## src/rtl/alu_pkg.sv

```systemverilog
// Shared opcode, instruction-field and flag definitions for the ALU issue/writeback stage.
package alu_pkg;

   localparam logic [3:0] OP_XOR = 4'b0001;
   localparam logic [3:0] OP_AND = 4'b0010;
   localparam logic [3:0] OP_OR  = 4'b0011;
   localparam logic [3:0] OP_SUB = 4'b0100;
   localparam logic [3:0] OP_ADD = 4'b0101;
   localparam logic [3:0] OP_LDI = 4'b1000;

   localparam int OP_LSB  = 12;
   localparam int RD_LSB  = 9;
   localparam int RS1_LSB = 6;
   localparam int RS2_LSB = 3;
   localparam int IMM_W   = 9;

   localparam int FLAG_ZERO       = 0;
   localparam int FLAG_CARRY      = 1;
   localparam int FLAG_OVERFLOW   = 2;
   localparam int FLAG_NEGATIVE   = 3;
   localparam int FLAG_ODD_PARITY = 4;
   localparam int FLAG_W          = 5;

   function automatic logic is_alu_op(input logic [3:0] op);
      return (op == OP_XOR) || (op == OP_AND) || (op == OP_OR) ||
             (op == OP_SUB) || (op == OP_ADD);
   endfunction

endpackage

```

## src/rtl/alu_regfile.sv

```systemverilog
// Register file: two asynchronous operand read ports, one debug read port, one synchronous write.
// Register 0 is never written and always reads as zero.
module alu_regfile
   import alu_pkg::*;
#(
   parameter int DATA_W = 32,
   parameter int NREGS  = 8,
   parameter int ADDR_W = $clog2(NREGS)
) (
   input  logic              clk,
   input  logic              rst,
   input  logic [ADDR_W-1:0] raddr1,
   input  logic [ADDR_W-1:0] raddr2,
   output logic [DATA_W-1:0] rdata1,
   output logic [DATA_W-1:0] rdata2,
   input  logic [ADDR_W-1:0] dbg_addr,
   output logic [DATA_W-1:0] dbg_data,
   input  logic              we,
   input  logic [ADDR_W-1:0] waddr,
   input  logic [DATA_W-1:0] wdata
);

   logic [DATA_W-1:0] regs [NREGS];

   always_ff @(posedge clk) begin
      if (rst) begin
         for (int i = 0; i < NREGS; i++) begin
            regs[i] <= '0;
         end
      end else if (we && (waddr != '0)) begin
         regs[waddr] <= wdata;
      end
   end

   // Address 0 is forced to zero on read so r0 stays zero regardless of array contents.
   assign rdata1   = (raddr1   == '0) ? '0 : regs[raddr1];
   assign rdata2   = (raddr2   == '0) ? '0 : regs[raddr2];
   assign dbg_data = (dbg_addr == '0) ? '0 : regs[dbg_addr];

endmodule

```

## src/rtl/alu_issue_stage.sv

```systemverilog
// Issue/writeback stage: decodes instructions, reads and forwards operands into a registered
// EX stage feeding the external ALU, and commits results, flags and the retired count.
module alu_issue_stage
   import alu_pkg::*;
#(
   parameter int DATA_W = 32,
   parameter int NREGS  = 8,
   parameter int CNT_W  = 16
) (
   input  logic                      clk,
   input  logic                      rst,
   input  logic                      in_valid,
   output logic                      in_ready,
   input  logic [15:0]               in_instr,
   input  logic                      stall,
   output logic [3:0]                alu_op,
   output logic [DATA_W-1:0]         alu_a,
   output logic [DATA_W-1:0]         alu_b,
   input  logic [DATA_W-1:0]         alu_out,
   input  logic                      alu_zero,
   input  logic                      alu_carry,
   input  logic                      alu_overflow,
   input  logic                      alu_negative,
   input  logic                      alu_odd_parity,
   output logic [FLAG_W-1:0]         flags,
   output logic                      commit_valid,
   output logic [CNT_W-1:0]          retired,
   input  logic [$clog2(NREGS)-1:0]  dbg_addr,
   output logic [DATA_W-1:0]         dbg_data
);

   localparam int ADDR_W = $clog2(NREGS);

   logic [3:0]        in_op;
   logic [ADDR_W-1:0] in_rd, in_rs1, in_rs2;
   logic [IMM_W-1:0]  in_imm;
   logic [DATA_W-1:0] rf_rdata1, rf_rdata2;
   logic [DATA_W-1:0] opa_next, opb_next;

   logic              ex_valid_reg;
   logic [3:0]        ex_op_reg;
   logic [ADDR_W-1:0] ex_rd_reg;
   logic [IMM_W-1:0]  ex_imm_reg;
   logic [DATA_W-1:0] alu_a_reg, alu_b_reg;
   logic [FLAG_W-1:0] flags_reg, flags_next;
   logic              commit_valid_reg;
   logic [CNT_W-1:0]  retired_reg;

   logic              ex_is_alu, ex_is_ldi, ex_writes, commit;
   logic [DATA_W-1:0] ex_result;

   assign in_op  = in_instr[OP_LSB +: 4];
   assign in_rd  = in_instr[RD_LSB +: ADDR_W];
   assign in_rs1 = in_instr[RS1_LSB +: ADDR_W];
   assign in_rs2 = in_instr[RS2_LSB +: ADDR_W];
   assign in_imm = in_instr[IMM_W-1:0];

   assign in_ready  = !rst && !stall;
   assign ex_is_alu = is_alu_op(ex_op_reg);
   assign ex_is_ldi = (ex_op_reg == OP_LDI);
   // ex_rd != 0 also keeps r0 out of forwarding, so a source of r0 always reads zero.
   assign ex_writes = ex_valid_reg && (ex_is_alu || ex_is_ldi) && (ex_rd_reg != '0);
   assign ex_result = ex_is_ldi ? {{(DATA_W-IMM_W){1'b0}}, ex_imm_reg} : alu_out;
   assign commit    = ex_valid_reg && !stall;

   assign opa_next = (ex_writes && (ex_rd_reg == in_rs1)) ? ex_result : rf_rdata1;
   assign opb_next = (ex_writes && (ex_rd_reg == in_rs2)) ? ex_result : rf_rdata2;

   alu_regfile #(
      .DATA_W (DATA_W),
      .NREGS  (NREGS),
      .ADDR_W (ADDR_W)
   ) u_regfile (
      .clk      (clk),
      .rst      (rst),
      .raddr1   (in_rs1),
      .raddr2   (in_rs2),
      .rdata1   (rf_rdata1),
      .rdata2   (rf_rdata2),
      .dbg_addr (dbg_addr),
      .dbg_data (dbg_data),
      .we       (commit && ex_writes),
      .waddr    (ex_rd_reg),
      .wdata    (ex_result)
   );

   always_comb begin
      flags_next                  = '0;
      flags_next[FLAG_ZERO]       = alu_zero;
      flags_next[FLAG_CARRY]      = alu_carry;
      flags_next[FLAG_OVERFLOW]   = alu_overflow;
      flags_next[FLAG_NEGATIVE]   = alu_negative;
      flags_next[FLAG_ODD_PARITY] = alu_odd_parity;
   end

   always_ff @(posedge clk) begin
      if (rst) begin
         ex_valid_reg     <= 1'b0;
         ex_op_reg        <= '0;
         ex_rd_reg        <= '0;
         ex_imm_reg       <= '0;
         alu_a_reg        <= '0;
         alu_b_reg        <= '0;
         flags_reg        <= '0;
         commit_valid_reg <= 1'b0;
         retired_reg      <= '0;
      end else begin
         if (!stall) begin
            ex_valid_reg <= in_valid && in_ready;
            ex_op_reg    <= in_op;
            ex_rd_reg    <= in_rd;
            ex_imm_reg   <= in_imm;
            alu_a_reg    <= opa_next;
            alu_b_reg    <= opb_next;
         end
         commit_valid_reg <= commit;
         if (commit) begin
            retired_reg <= retired_reg + CNT_W'(1);
         end
         if (commit && ex_is_alu) begin
            flags_reg <= flags_next;
         end
      end
   end

   assign alu_op       = ex_op_reg;
   assign alu_a        = alu_a_reg;
   assign alu_b        = alu_b_reg;
   assign flags        = flags_reg;
   assign commit_valid = commit_valid_reg;
   assign retired      = retired_reg;

endmodule
```

## config.mk

```make
export PLATFORM = ihp-sg13g2
export DESIGN_NAME = alu_issue_stage
export DESIGN_NICKNAME = d
export VERILOG_FILES = /design/src/rtl/alu_pkg.sv /design/src/rtl/alu_regfile.sv /design/src/rtl/alu_issue_stage.sv
export SDC_FILE = /design/constraint.sdc
export NUM_CORES = 1
export LEC_CHECK = 0
export BUFFER_PORTS_ARGS = -buffer_cell sg13g2_buf_2
export CORE_UTILIZATION = 60
export CTS_CLUSTER_SIZE = 6
export DETAILED_ROUTE_END_ITERATION = 12
export GPL_TIMING_DRIVEN = 0
export HOLD_SLACK_MARGIN = 0.02
export PLACE_DENSITY = 0.8
export SETUP_SLACK_MARGIN = 0.15
export SYNTH_ARGS = -nofsm -noshare
export SYNTH_HDL_FRONTEND = slang
export SYNTH_SLANG_ARGS = --single-unit
```

## constraint.sdc

```tcl
create_clock -name clk -period 2.17 [get_ports clk]
set_input_delay 0.3255 -clock clk [delete_from_list [all_inputs] [get_ports clk]]
set_output_delay 0.3255 -clock clk [all_outputs]
set_load 0.03 [all_outputs]
```

Yosys cells after proc, flatten, opt, wreduce, memory -nomap -nowiden
Memories as Yosys holds them, arrays and structs flattened.
Index checks and enable logic that the tools add are counted.
{"block": "op_classes", "add_sub_neg": 1, "n_eq_ne": 8, "reduce_logical": 22, "n_mux": 14}
{"operator": "32-bit 2-to-1 mux", "n": 7}
{"operator": "32-bit OR reduction", "n": 1}
{"operator": "16-bit by 1-bit adder with 16-bit output (second input constant)", "n": 1}
{"operator": "1-bit logical AND", "n": 10}
{"operator": "3-bit zero test", "n": 3}
{"operator": "4-bit by 2-bit equality test with 1-bit output (second input constant)", "n": 2}
{"operator": "4-bit by 3-bit equality test with 1-bit output (second input constant)", "n": 2}
{"operator": "3-bit equality test", "n": 2}
{"operator": "1-bit 2-to-1 mux", "n": 6}
{"operator": "1-bit logical OR", "n": 5}
{"operator": "4-bit by 1-bit equality test with 1-bit output (second input constant)", "n": 1}
{"operator": "4-bit equality test (second input constant)", "n": 1}
{"operator": "3-bit 2-to-1 mux", "n": 1}
{"operator": "3-bit nonzero test", "n": 1}
{"operator": "1-bit zero test", "n": 2}
{"block": "totals", "out_inout_bits": 123, "mem_count": 1, "ramBits": 256, "elab_cells": 55, "register_bits": 103}
{"name": "u_regfile.regs", "words": 8, "word_bits": 32, "rd": 3, "rd_clocked_by_memory_dff": 0, "write_ports": 8, "line": "alu_regfile.sv:23", "rtl": "logic [DATA_W-1:0] regs [NREGS];"}

Longest topological paths before layout
Gate-level depths: netlist of the first run.
{"block": "logic_depth", "depth_word": 15, "mapped_depth": 10}

Hierarchy
A second synthesis of the first run with hierarchy kept.
{"block": "unflattened", "hier_cells": 2215, "hier_area_um2": 38407.6}
{"module": "alu_regfile", "area_each_um2": 28266.9, "n_inst": 1, "seq_area_each_um2": 10973.5, "cells_per_inst": 1584}
{"module": "alu_issue_stage", "area_each_um2": 10140.7, "n_inst": 1, "seq_area_each_um2": 5045.8, "cells_per_inst": 631}

Least setup slack after synthesis of the first run
OpenSTA, ideal clock, no wires.
{"block": "synth_timing", "kind": "input -> output", "start": "input port dbg_addr[2]", "end": "output port dbg_data[10]", "t_arrival_ns": 1.297, "path_slack_ns": 0.548, "cell_stages": 5, "cell_sequence": "buf_2 > buf_1 > mux4_1 > nand2_1 > o21ai_1"}
{"block": "synth_between", "elab_chain_len": 2, "word_cells_on_any_way": 3}
{"element": "from (decl)", "line": "alu_issue_stage.sv:28", "rtl": "input logic [$clog2(NREGS)-1:0] dbg_addr,"}
{"element": "memory read 8 x 32 bit / 3-bit zero test (equally long branches)"}
{"element": "32-bit 2-to-1 mux (*)", "line": "alu_regfile.sv:38", "rtl": "assign dbg_data = (dbg_addr == '0) ? '0 : regs[dbg_addr];"}
{"element": "to (decl)", "line": "alu_issue_stage.sv:29", "rtl": "output logic [DATA_W-1:0] dbg_data"}
Every way passes the cells marked *; elsewhere a longest branch is shown, timed or not.

Final worst setup path of the first run
{"block": "layout_timing", "start": "input port in_instr[8]", "end": "register alu_a_reg[21], in the netlist alu_a[21]"}
{"block": "layout_between", "elab_chain_len": 3, "word_cells_on_any_way": 6}
{"element": "from (decl)", "line": "alu_issue_stage.sv:14", "rtl": "input logic [15:0] in_instr,"}
{"element": "memory read 8 x 32 bit (tied with other cells)"}
{"element": "32-bit 2-to-1 mux / 1-bit logical AND (equally long branches)", "line": "alu_regfile.sv:36, alu_issue_stage.sv:66"}
{"element": "32-bit 2-to-1 mux (*)", "line": "alu_issue_stage.sv:66", "rtl": "assign opa_next = (ex_writes && (ex_rd_reg == in_rs1)) ? ex_result : rf_rdata1;"}
{"element": "to (signal assigned)", "line": "alu_issue_stage.sv:113", "rtl": "alu_a_reg <= opa_next;"}
{"element": "to (decl)", "line": "alu_issue_stage.sv:44", "rtl": "logic [DATA_W-1:0] alu_a_reg, alu_b_reg;"}
Marks and branches as above.
A chain may end at the register's enable or synchronous reset.

==> results by group, run 1 <==
Clock tree
  – # clock sinks: ~330
  – CTS Hold Buffers Added: 0
  – Total CTS buffers: 64
  – H-tree depth: 3
  – Clock Path Buffers: 3
  – CTS tree: built
  – Root Buffer: buf_8
  – Worst-path clk slew: 0.02 ns
  – Setup Buffers After CTS: 0
  – Clock Latency Late Sink: roughly 0.35 ns

Placed design
  – Placer's final routability congestion estimate: 0.5413
  – Dpl cells: 2,782
  – PortBufs: ~170
  – DP Area: around 44,000 um^2
  – Worst slack at placement: -1.014 ns
  – Detailed Place HPWL: roughly 96,000 um

Critical path
  – Worst setup path class: in -> reg
  – Setup crit end kind: register
  – Max Fanout on Critical Path: 8
  – Slowest CP cell: o21ai_1
  – Crit path arrival time: 2.27 ns
  – R2r setup slk: 0.23 ns
  – R2r endpoint: u_regfile.regs[5][24]
  – Slowest stage delay, CP: 0.25 ns
  – CP dominant cell by count: buf_2
  – R2r startpoint: alu_op[2]
  – Crit path to: alu_a[21]
  – Nature of the critical path startpoint: input pin
  – Crit path cell chain: buf_2 > buf_4 > buf_4 > buf_8 > buf_4 > buf_2 > buf_2 > buf_2 > buf_2 > o21ai_1 > o21ai_1 > a221oi_1
  – Crit path from: in_instr[8]
  – R2R depth: 12
  – Worst Path Required: 2.38 ns

Timing
  – Final min period: 2.058 ns
  – Final Hold Viols: 0
  – Final setup fails: 0
  – Final Max Slew Viols: 0
  – Tcrit/Tclk final: 94.86%
  – F_max: 0.4858 GHz
  – Final worst slack: between 0.1 and 0.15 ns
  – Relative slew slack: 77.54%
  – RSZ-0062 raised after global routing: no
  – Total negative setup slack: 0 ns
  – Worst slew pin tran: ~0.56 ns
  – Max-fanout violation count: 0
  – Clk_skew: 0.01317 ns

Detailed routing
  – Initial drt markers: 2,412
  – DRC violations left: 0
  – Antenna Nets Post-Route: 0
  – Vias: 20,613
  – Wire per inst: approximately 43 um
  – DR vias/cell: 7.235
  – Total Wirelength: about 120,000 um
  – Number of iterations in the first detailed-routing pass: 5

Pwr
  – Seq pwr share: 52.4%
  – Tot Pwr: about 16,000 uW
  – VDD IR max: 13,620 uV
  – Part of the power in the clock network: 38.4%
  – Sw frac: 18.84%
  – PD cells: 339.6 nW/um^2
  – Switching power: 2979 uW
  – Leak Pwr: roughly 1.3 uW
  – Cell Int Power: between 10,000 and 15,000 uW
  – Combinational group share of total power: 9.1%

Flow run
  – Max-cap viol count: 0

Yosys
  – Yosys cell types: 33
  – Top_reg_cell synth: dfrbpq_1
  – Synth top area share: 41.88%
  – Post-synth top area cell: dfrbpq_1
  – #FFs+latches synth: 327
  – Sequential-to-total area share from yosys stat: 41.88%
  – Mapped Cells: 2,087
  – Mapped cell area: 38,260 um^2
  – Synth Area per Inst: approximately 18 um^2
  – Synth warn: 1
  – Ranking of synthesized cells by area: dfrbpq_1 (42%), mux2_1 (16%), mux4_1 (8.1%)

Global routing
  – Metal4 Resource Use GR: about 4.6%
  – Vias in the first global route: 19,367
  – Busiest grt layer: Metal2
  – Metal2 usage: 42.34%
  – Metal3 Use GR: 29.67%
  – Global route total overflow: 0
  – Initial antenna violation count: 0
  – Pin count of the biggest net entering global routing: 11
  – First-pass GRT wire length: 169,700 um
  – Total GRT Usage: 18.87%

Floorplanning
  – CORE AREA: 62,870 um^2
  – Ports: 183
  – Chip width: 287.5 um
  – Tapcell count: 0
  – DIE AREA: 82,660 um^2
  – DIE HEIGHT: around 290 um
  – Starting Density: 60.85%
  – # rows: 66

Finish
  – Share of cells above drive strength 1: 15.80%
  – Final instance area: 46,550 um^2
  – Layout Nets: 2,909
  – Most frequent cells in the layout: mux2_1 (331), dfrbpq_1 (327), tiehi (327), buf_2 (304), nor2b_1 (252)
  – Commonest non-fill, non-tap cell in the layout: mux2_1
  – # diodes: 0
  – Max reg flops: between 200 and 250
  – Final cell count without fillers: 2,849
  – Area growth, synth to finish: 21.68%

Worst hold path
  – Hold crit path type: in -> reg

Status
  – Status: completed
-- critical path: cells and delay by family --
kind / cells / cell delay [ns]
buffers and inverters: 9 / 1.45
AO/OA/AOI/OAI: 3 / 0.47
-- how the worst min path moves through the flow --
| stage | startpoint | to | slack, ns | depth (start not counted) |
|---|---|---|---|---|
| 4_1_cts | alu_odd_parity | flags[4] | 0.12 | 3 |
| 6_report | alu_odd_parity | flags[4] | 0.15 | 3 |
| 2_1_floorplan | ex_imm_reg[0] | ex_imm_reg[0] | 0.28 | 2 |
| 3_5_place_dp | flags[2] | flags[2] | 0.29 | 2 |
| 3_3_place_gp | ex_imm_reg[5] | ex_imm_reg[5] | 0.29 | 2 |
| 5_1_grt | in_instr[15] | alu_op[3] | 0.13 | 3 |
-- synth_stat cells, types with 10 or more instances --
library cell / n
mux2_1: 331
dfrbpq_1: 327
nor2b_1: 252
o21ai_1: 171
nand2_1: 111
a22oi_1: 105
buf_1: 98
buf_2: 96
mux4_1: 81
a21oi_1: 69
a221oi_1: 68
nand2b_1: 62
nor2_1: 62
inv_1: 53
buf_4: 36
and2_1: 27
nor4_1: 27
buf_8: 23
nand3b_1: 14
nand4_1: 13
xnor2_1: 12
nand3_1: 11
xor2_1: 10
-- routing by layer --
metal	share of wire (%)	wire length [um]
Metal2	41	49590
Metal3	43	52590
Metal4	15	17980
Metal5	1.6	1945
-- power by group through the flow --
stage / Sequential [uW] / Combinational [uW] / Clock (uW)
final: 8290 / 1440 / 6080
after floorplan: 8400 / 759 / 0
after global routing: 8290 / 1490 / 6260
after global placement: 8350 / 1230 / 0
after detailed placement: 8350 / 1360 / 0
after CTS: 8290 / 1370 / 6020
-- cells by family after synthesis --
group / share of synthesized area (%)
simple gates: 13.71
compound gates: 11.35
other cells: 0.01897
xor+xnor: 0.8348
flops: 41.88
mux: 23.82
buf+inv: 8.386
-- through the flow --
step / hold WS (ns) / util (%)
3_5_place_dp: 0.2931 / 69.38
5_1_grt: 0.1278 / 74.05
4_1_cts: 0.1215 / 73.91
2_1_floorplan: 0.2782 / -
6_report: 0.1547 / 74.05
3_3_place_gp: 0.2882 / 67.11
-- cell type report --
cell class              count  area, um^2
flip-flops and latches    327       16020
repair buffers            370        3141
tie cells                 327        2373
plain buffers             259        2930
multi-input cells        1447       19020
fillers                  2676       16320
clock buffers              66        2776
inverters                  53       288.5
-- repair_timing --
item / in CTS / in global routing
gates resized for setup: 34 / 24
pin swaps: 0 / 2
setup endpoints to repair: 69 / 99
Power figures use the tool's default switching activity.
==> run 2, diff against run 1 <==
Settings changed: CORE_MARGIN set to 20.
==> run 2 against run 1 <==
Effect of this change:
- clock power about the same
- combinational power is essentially flat
- largest cell class unchanged
- die area grew 3.5%
- core utilization barely moved
- sequential share of layout area is essentially flat
- setup slack gained 0.019 ns
==> results by group, run 2 (synthesized netlist as in run 1, its figures left out) <==
Critical path
  – Nature of the critical path startpoint: input pin (unchanged)
  – Crit path arrival time: 2.24 ns (was 2.27 ns)
  – R2r setup slk: 0.23 ns (about the same)
  – Max Fanout on Critical Path: 8 (unchanged)
  – Worst setup path class: in -> reg (unchanged)
  – Worst Path Required: 2.37 ns (was 2.38 ns)
  – Setup crit end kind: register (unchanged)

Finish
  – Most frequent cells in the layout: mux2_1 (331), dfrbpq_1 (327), tiehi (327), buf_2 (305), nor2b_1 (252) (was mux2_1 (331), dfrbpq_1 (327), tiehi (327), buf_2 (304), nor2b_1 (252))
  – Share of cells above drive strength 1: 15.76% (was 15.80%)
  – # diodes: 0 (unchanged)
  – Commonest non-fill, non-tap cell in the layout: mux2_1 (unchanged)
  – Max reg flops: 224 (unchanged)
  – Layout Nets: 2,909 (unchanged)
  – Final instance area: 46,530 um^2 (was 46,550 um^2)
  – Area growth, synth to finish: 21.62% (was 21.68%)

Placed design
  – Detailed Place HPWL: 96,910 um (was 96,480 um)
  – Placer's final routability congestion estimate: 0.5470 (was 0.5413)
  – PortBufs: 173 (unchanged)
  – Worst slack at placement: -1.021 ns (was -1.014 ns)
  – DP Area: 43,620 um^2 (about the same)

Timing
  – F_max: 0.4902 GHz (was 0.4858 GHz)
  – RSZ-0062 raised after global routing: no (unchanged)
  – Final min period: 2.040 ns (was 2.058 ns)
  – Relative slew slack: 77.62% (was 77.54%)
  – Final worst slack: 0.1302 ns (was 0.1116 ns)
  – Max-fanout violation count: 0 (unchanged)
  – Hold WS: 0.1598 ns (was 0.1547 ns)
  – Clk_skew: 0.01304 ns (was 0.01317 ns)
  – Final Max Slew Viols: 0 (unchanged)
  – Final Hold Viols: 0 (unchanged)
  – Final setup fails: 0 (unchanged)
  – Worst slew pin tran: 0.5613 ns (was 0.5632 ns)
  – Tcrit/Tclk final: 94.00% (was 94.86%)

Detailed routing
  – Antenna Nets Post-Route: 0 (unchanged)
  – Metal4 wire length: 17,730 um (was 17,980 um)
  – Vias: 20,377 (was 20,613)
  – Initial drt markers: 2,398 (was 2,412)
  – DR vias/cell: 7.152 (was 7.235)
  – Metal3 WL post-DR: 52,290 um (was 52,590 um)
  – Number of iterations in the first detailed-routing pass: 6 (was 5)
  – DRC violations left: 0 (unchanged)
  – Total Wirelength: 122,700 um (was 122,100 um)
  – Wl on Metal2: 51,040 um (was 49,590 um)
  – Wire per inst: 43.06 um (was 42.86 um)

Clock tree
  – Worst-path clk slew: 0.02 ns (about the same)
  – Total CTS buffers: 64 (unchanged)
  – CTS Hold Buffers Added: 0 (unchanged)
  – Root Buffer: buf_8 (unchanged)
  – Clock Path Buffers: 3 (unchanged)
  – Clock Latency Late Sink: 0.35 ns (about the same)
  – Setup Buffers After CTS: 0 (unchanged)
  – CTS tree: built (unchanged)
  – H-tree depth: 3 (unchanged)
  – # clock sinks: 327 (unchanged)

Floorplanning
  – Starting Density: 60.85% (unchanged)
  – DIE HEIGHT: 292.5 um (was 287.5 um)
  – DIE AREA: 85,570 um^2 (was 82,660 um^2)
  – Tapcell count: 0 (unchanged)
  – Chip width: 292.5 um (was 287.5 um)
  – Ports: 183 (unchanged)
  – CORE AREA: 62,870 um^2 (unchanged)
  – # rows: 66 (unchanged)

Flow run
  – Max-cap viol count: 0 (unchanged)

Global routing
  – Initial antenna violation count: 0 (unchanged)
  – Global route total overflow: 0 (unchanged)
  – First-pass GRT wire length: 170,300 um (was 169,700 um)
  – Pin count of the biggest net entering global routing: 9 (was 11)
  – Vias in the first global route: 19,384 (was 19,367)
  – Total GRT Usage: 18.24% (was 18.87%)

Pwr
  – PD cells: 340.0 nW/um^2 (was 339.6 nW/um^2)
  – VDD IR max: 8869 uV (was 13,620 uV)
  – Leak Pwr: 1.355 uW (was 1.349 uW)

Worst hold path
  – Hold crit path type: in -> reg (unchanged)

Status
  – Status: completed (unchanged)
## run 2: cell count changes in the layout (fill, tap and decap cells not counted)
cell | before | now
buf_1 | 249 | 251
buf_2 | 304 | 305
buf_4 | 46 | 44
buf_8 | 34 | 33
nor3_1 | 3 | 2
nor3_2 | 0 | 1
## run 2: final timing paths
path / startpoint / to / depth (start not counted)
worst max register to register: alu_op[2] / u_regfile.regs[5][19] / 12
worst min-delay path: alu_overflow / flags[2] / 3
worst max-delay path: in_instr[5] / alu_b[27] / 11
worst min register to register: flags[3] / flags[3] / 2
## run 2: report_power, final
part	internal (uW)	switching, uW
clock	4050	2030
sequential	8260	31.9
combinational	519	928
total	12800	2990
## run 2: area by class of cell
cell class	count	area [um^2]
Inverter	53	288.5
Tie cell	327	2373
Multi-Input combinational cell	1447	19030
Fill cell	2646	16340
Clock buffer	66	2776
Buffer	259	2927
Sequential cell	327	16020
Timing Repair Buffer	370	3115
## run 2: stage by stage
step / std cells / util, % / setup TNS (ns) / total power, uW
3_5_place_dp: 2783 / 69.39 / -27.20 / 9718
6_report: 2849 / 74.01 / 0 / 15820
3_3_place_gp: 2586 / 67.11 / 0 / 9576
2_1_floorplan: 2413 / - / 0 / 9157
5_1_grt: 2849 / 74.01 / 0 / 16020
4_1_cts: 2849 / 73.93 / 0 / 15690
## run 2: layer usage
metal | GRT usage (%) | part of all wire [%]
Metal2 | 40.99 | 42
Metal3 | 28.08 | 43
Metal4 | 5.086 | 14
Metal5 | 0.6073 | 1.3
## run 2: repair_timing
item                                    in CTS  in global routing
resized for setup                           35                 18
pin swaps                                    1                  1
endpoints found under the setup margin      69                101
endpoints found under the hold margin        0                  0
## run 2: critical path, stage by stage
cell and delay, ns:
buf_2 0.10, buf_4 0.13, buf_1 0.25, buf_4 0.19, buf_1 0.21, buf_2 0.20, buf_1 0.35, nand2_1 0.11
o21ai_1 0.11, o21ai_1 0.11, a221oi_1 0.15
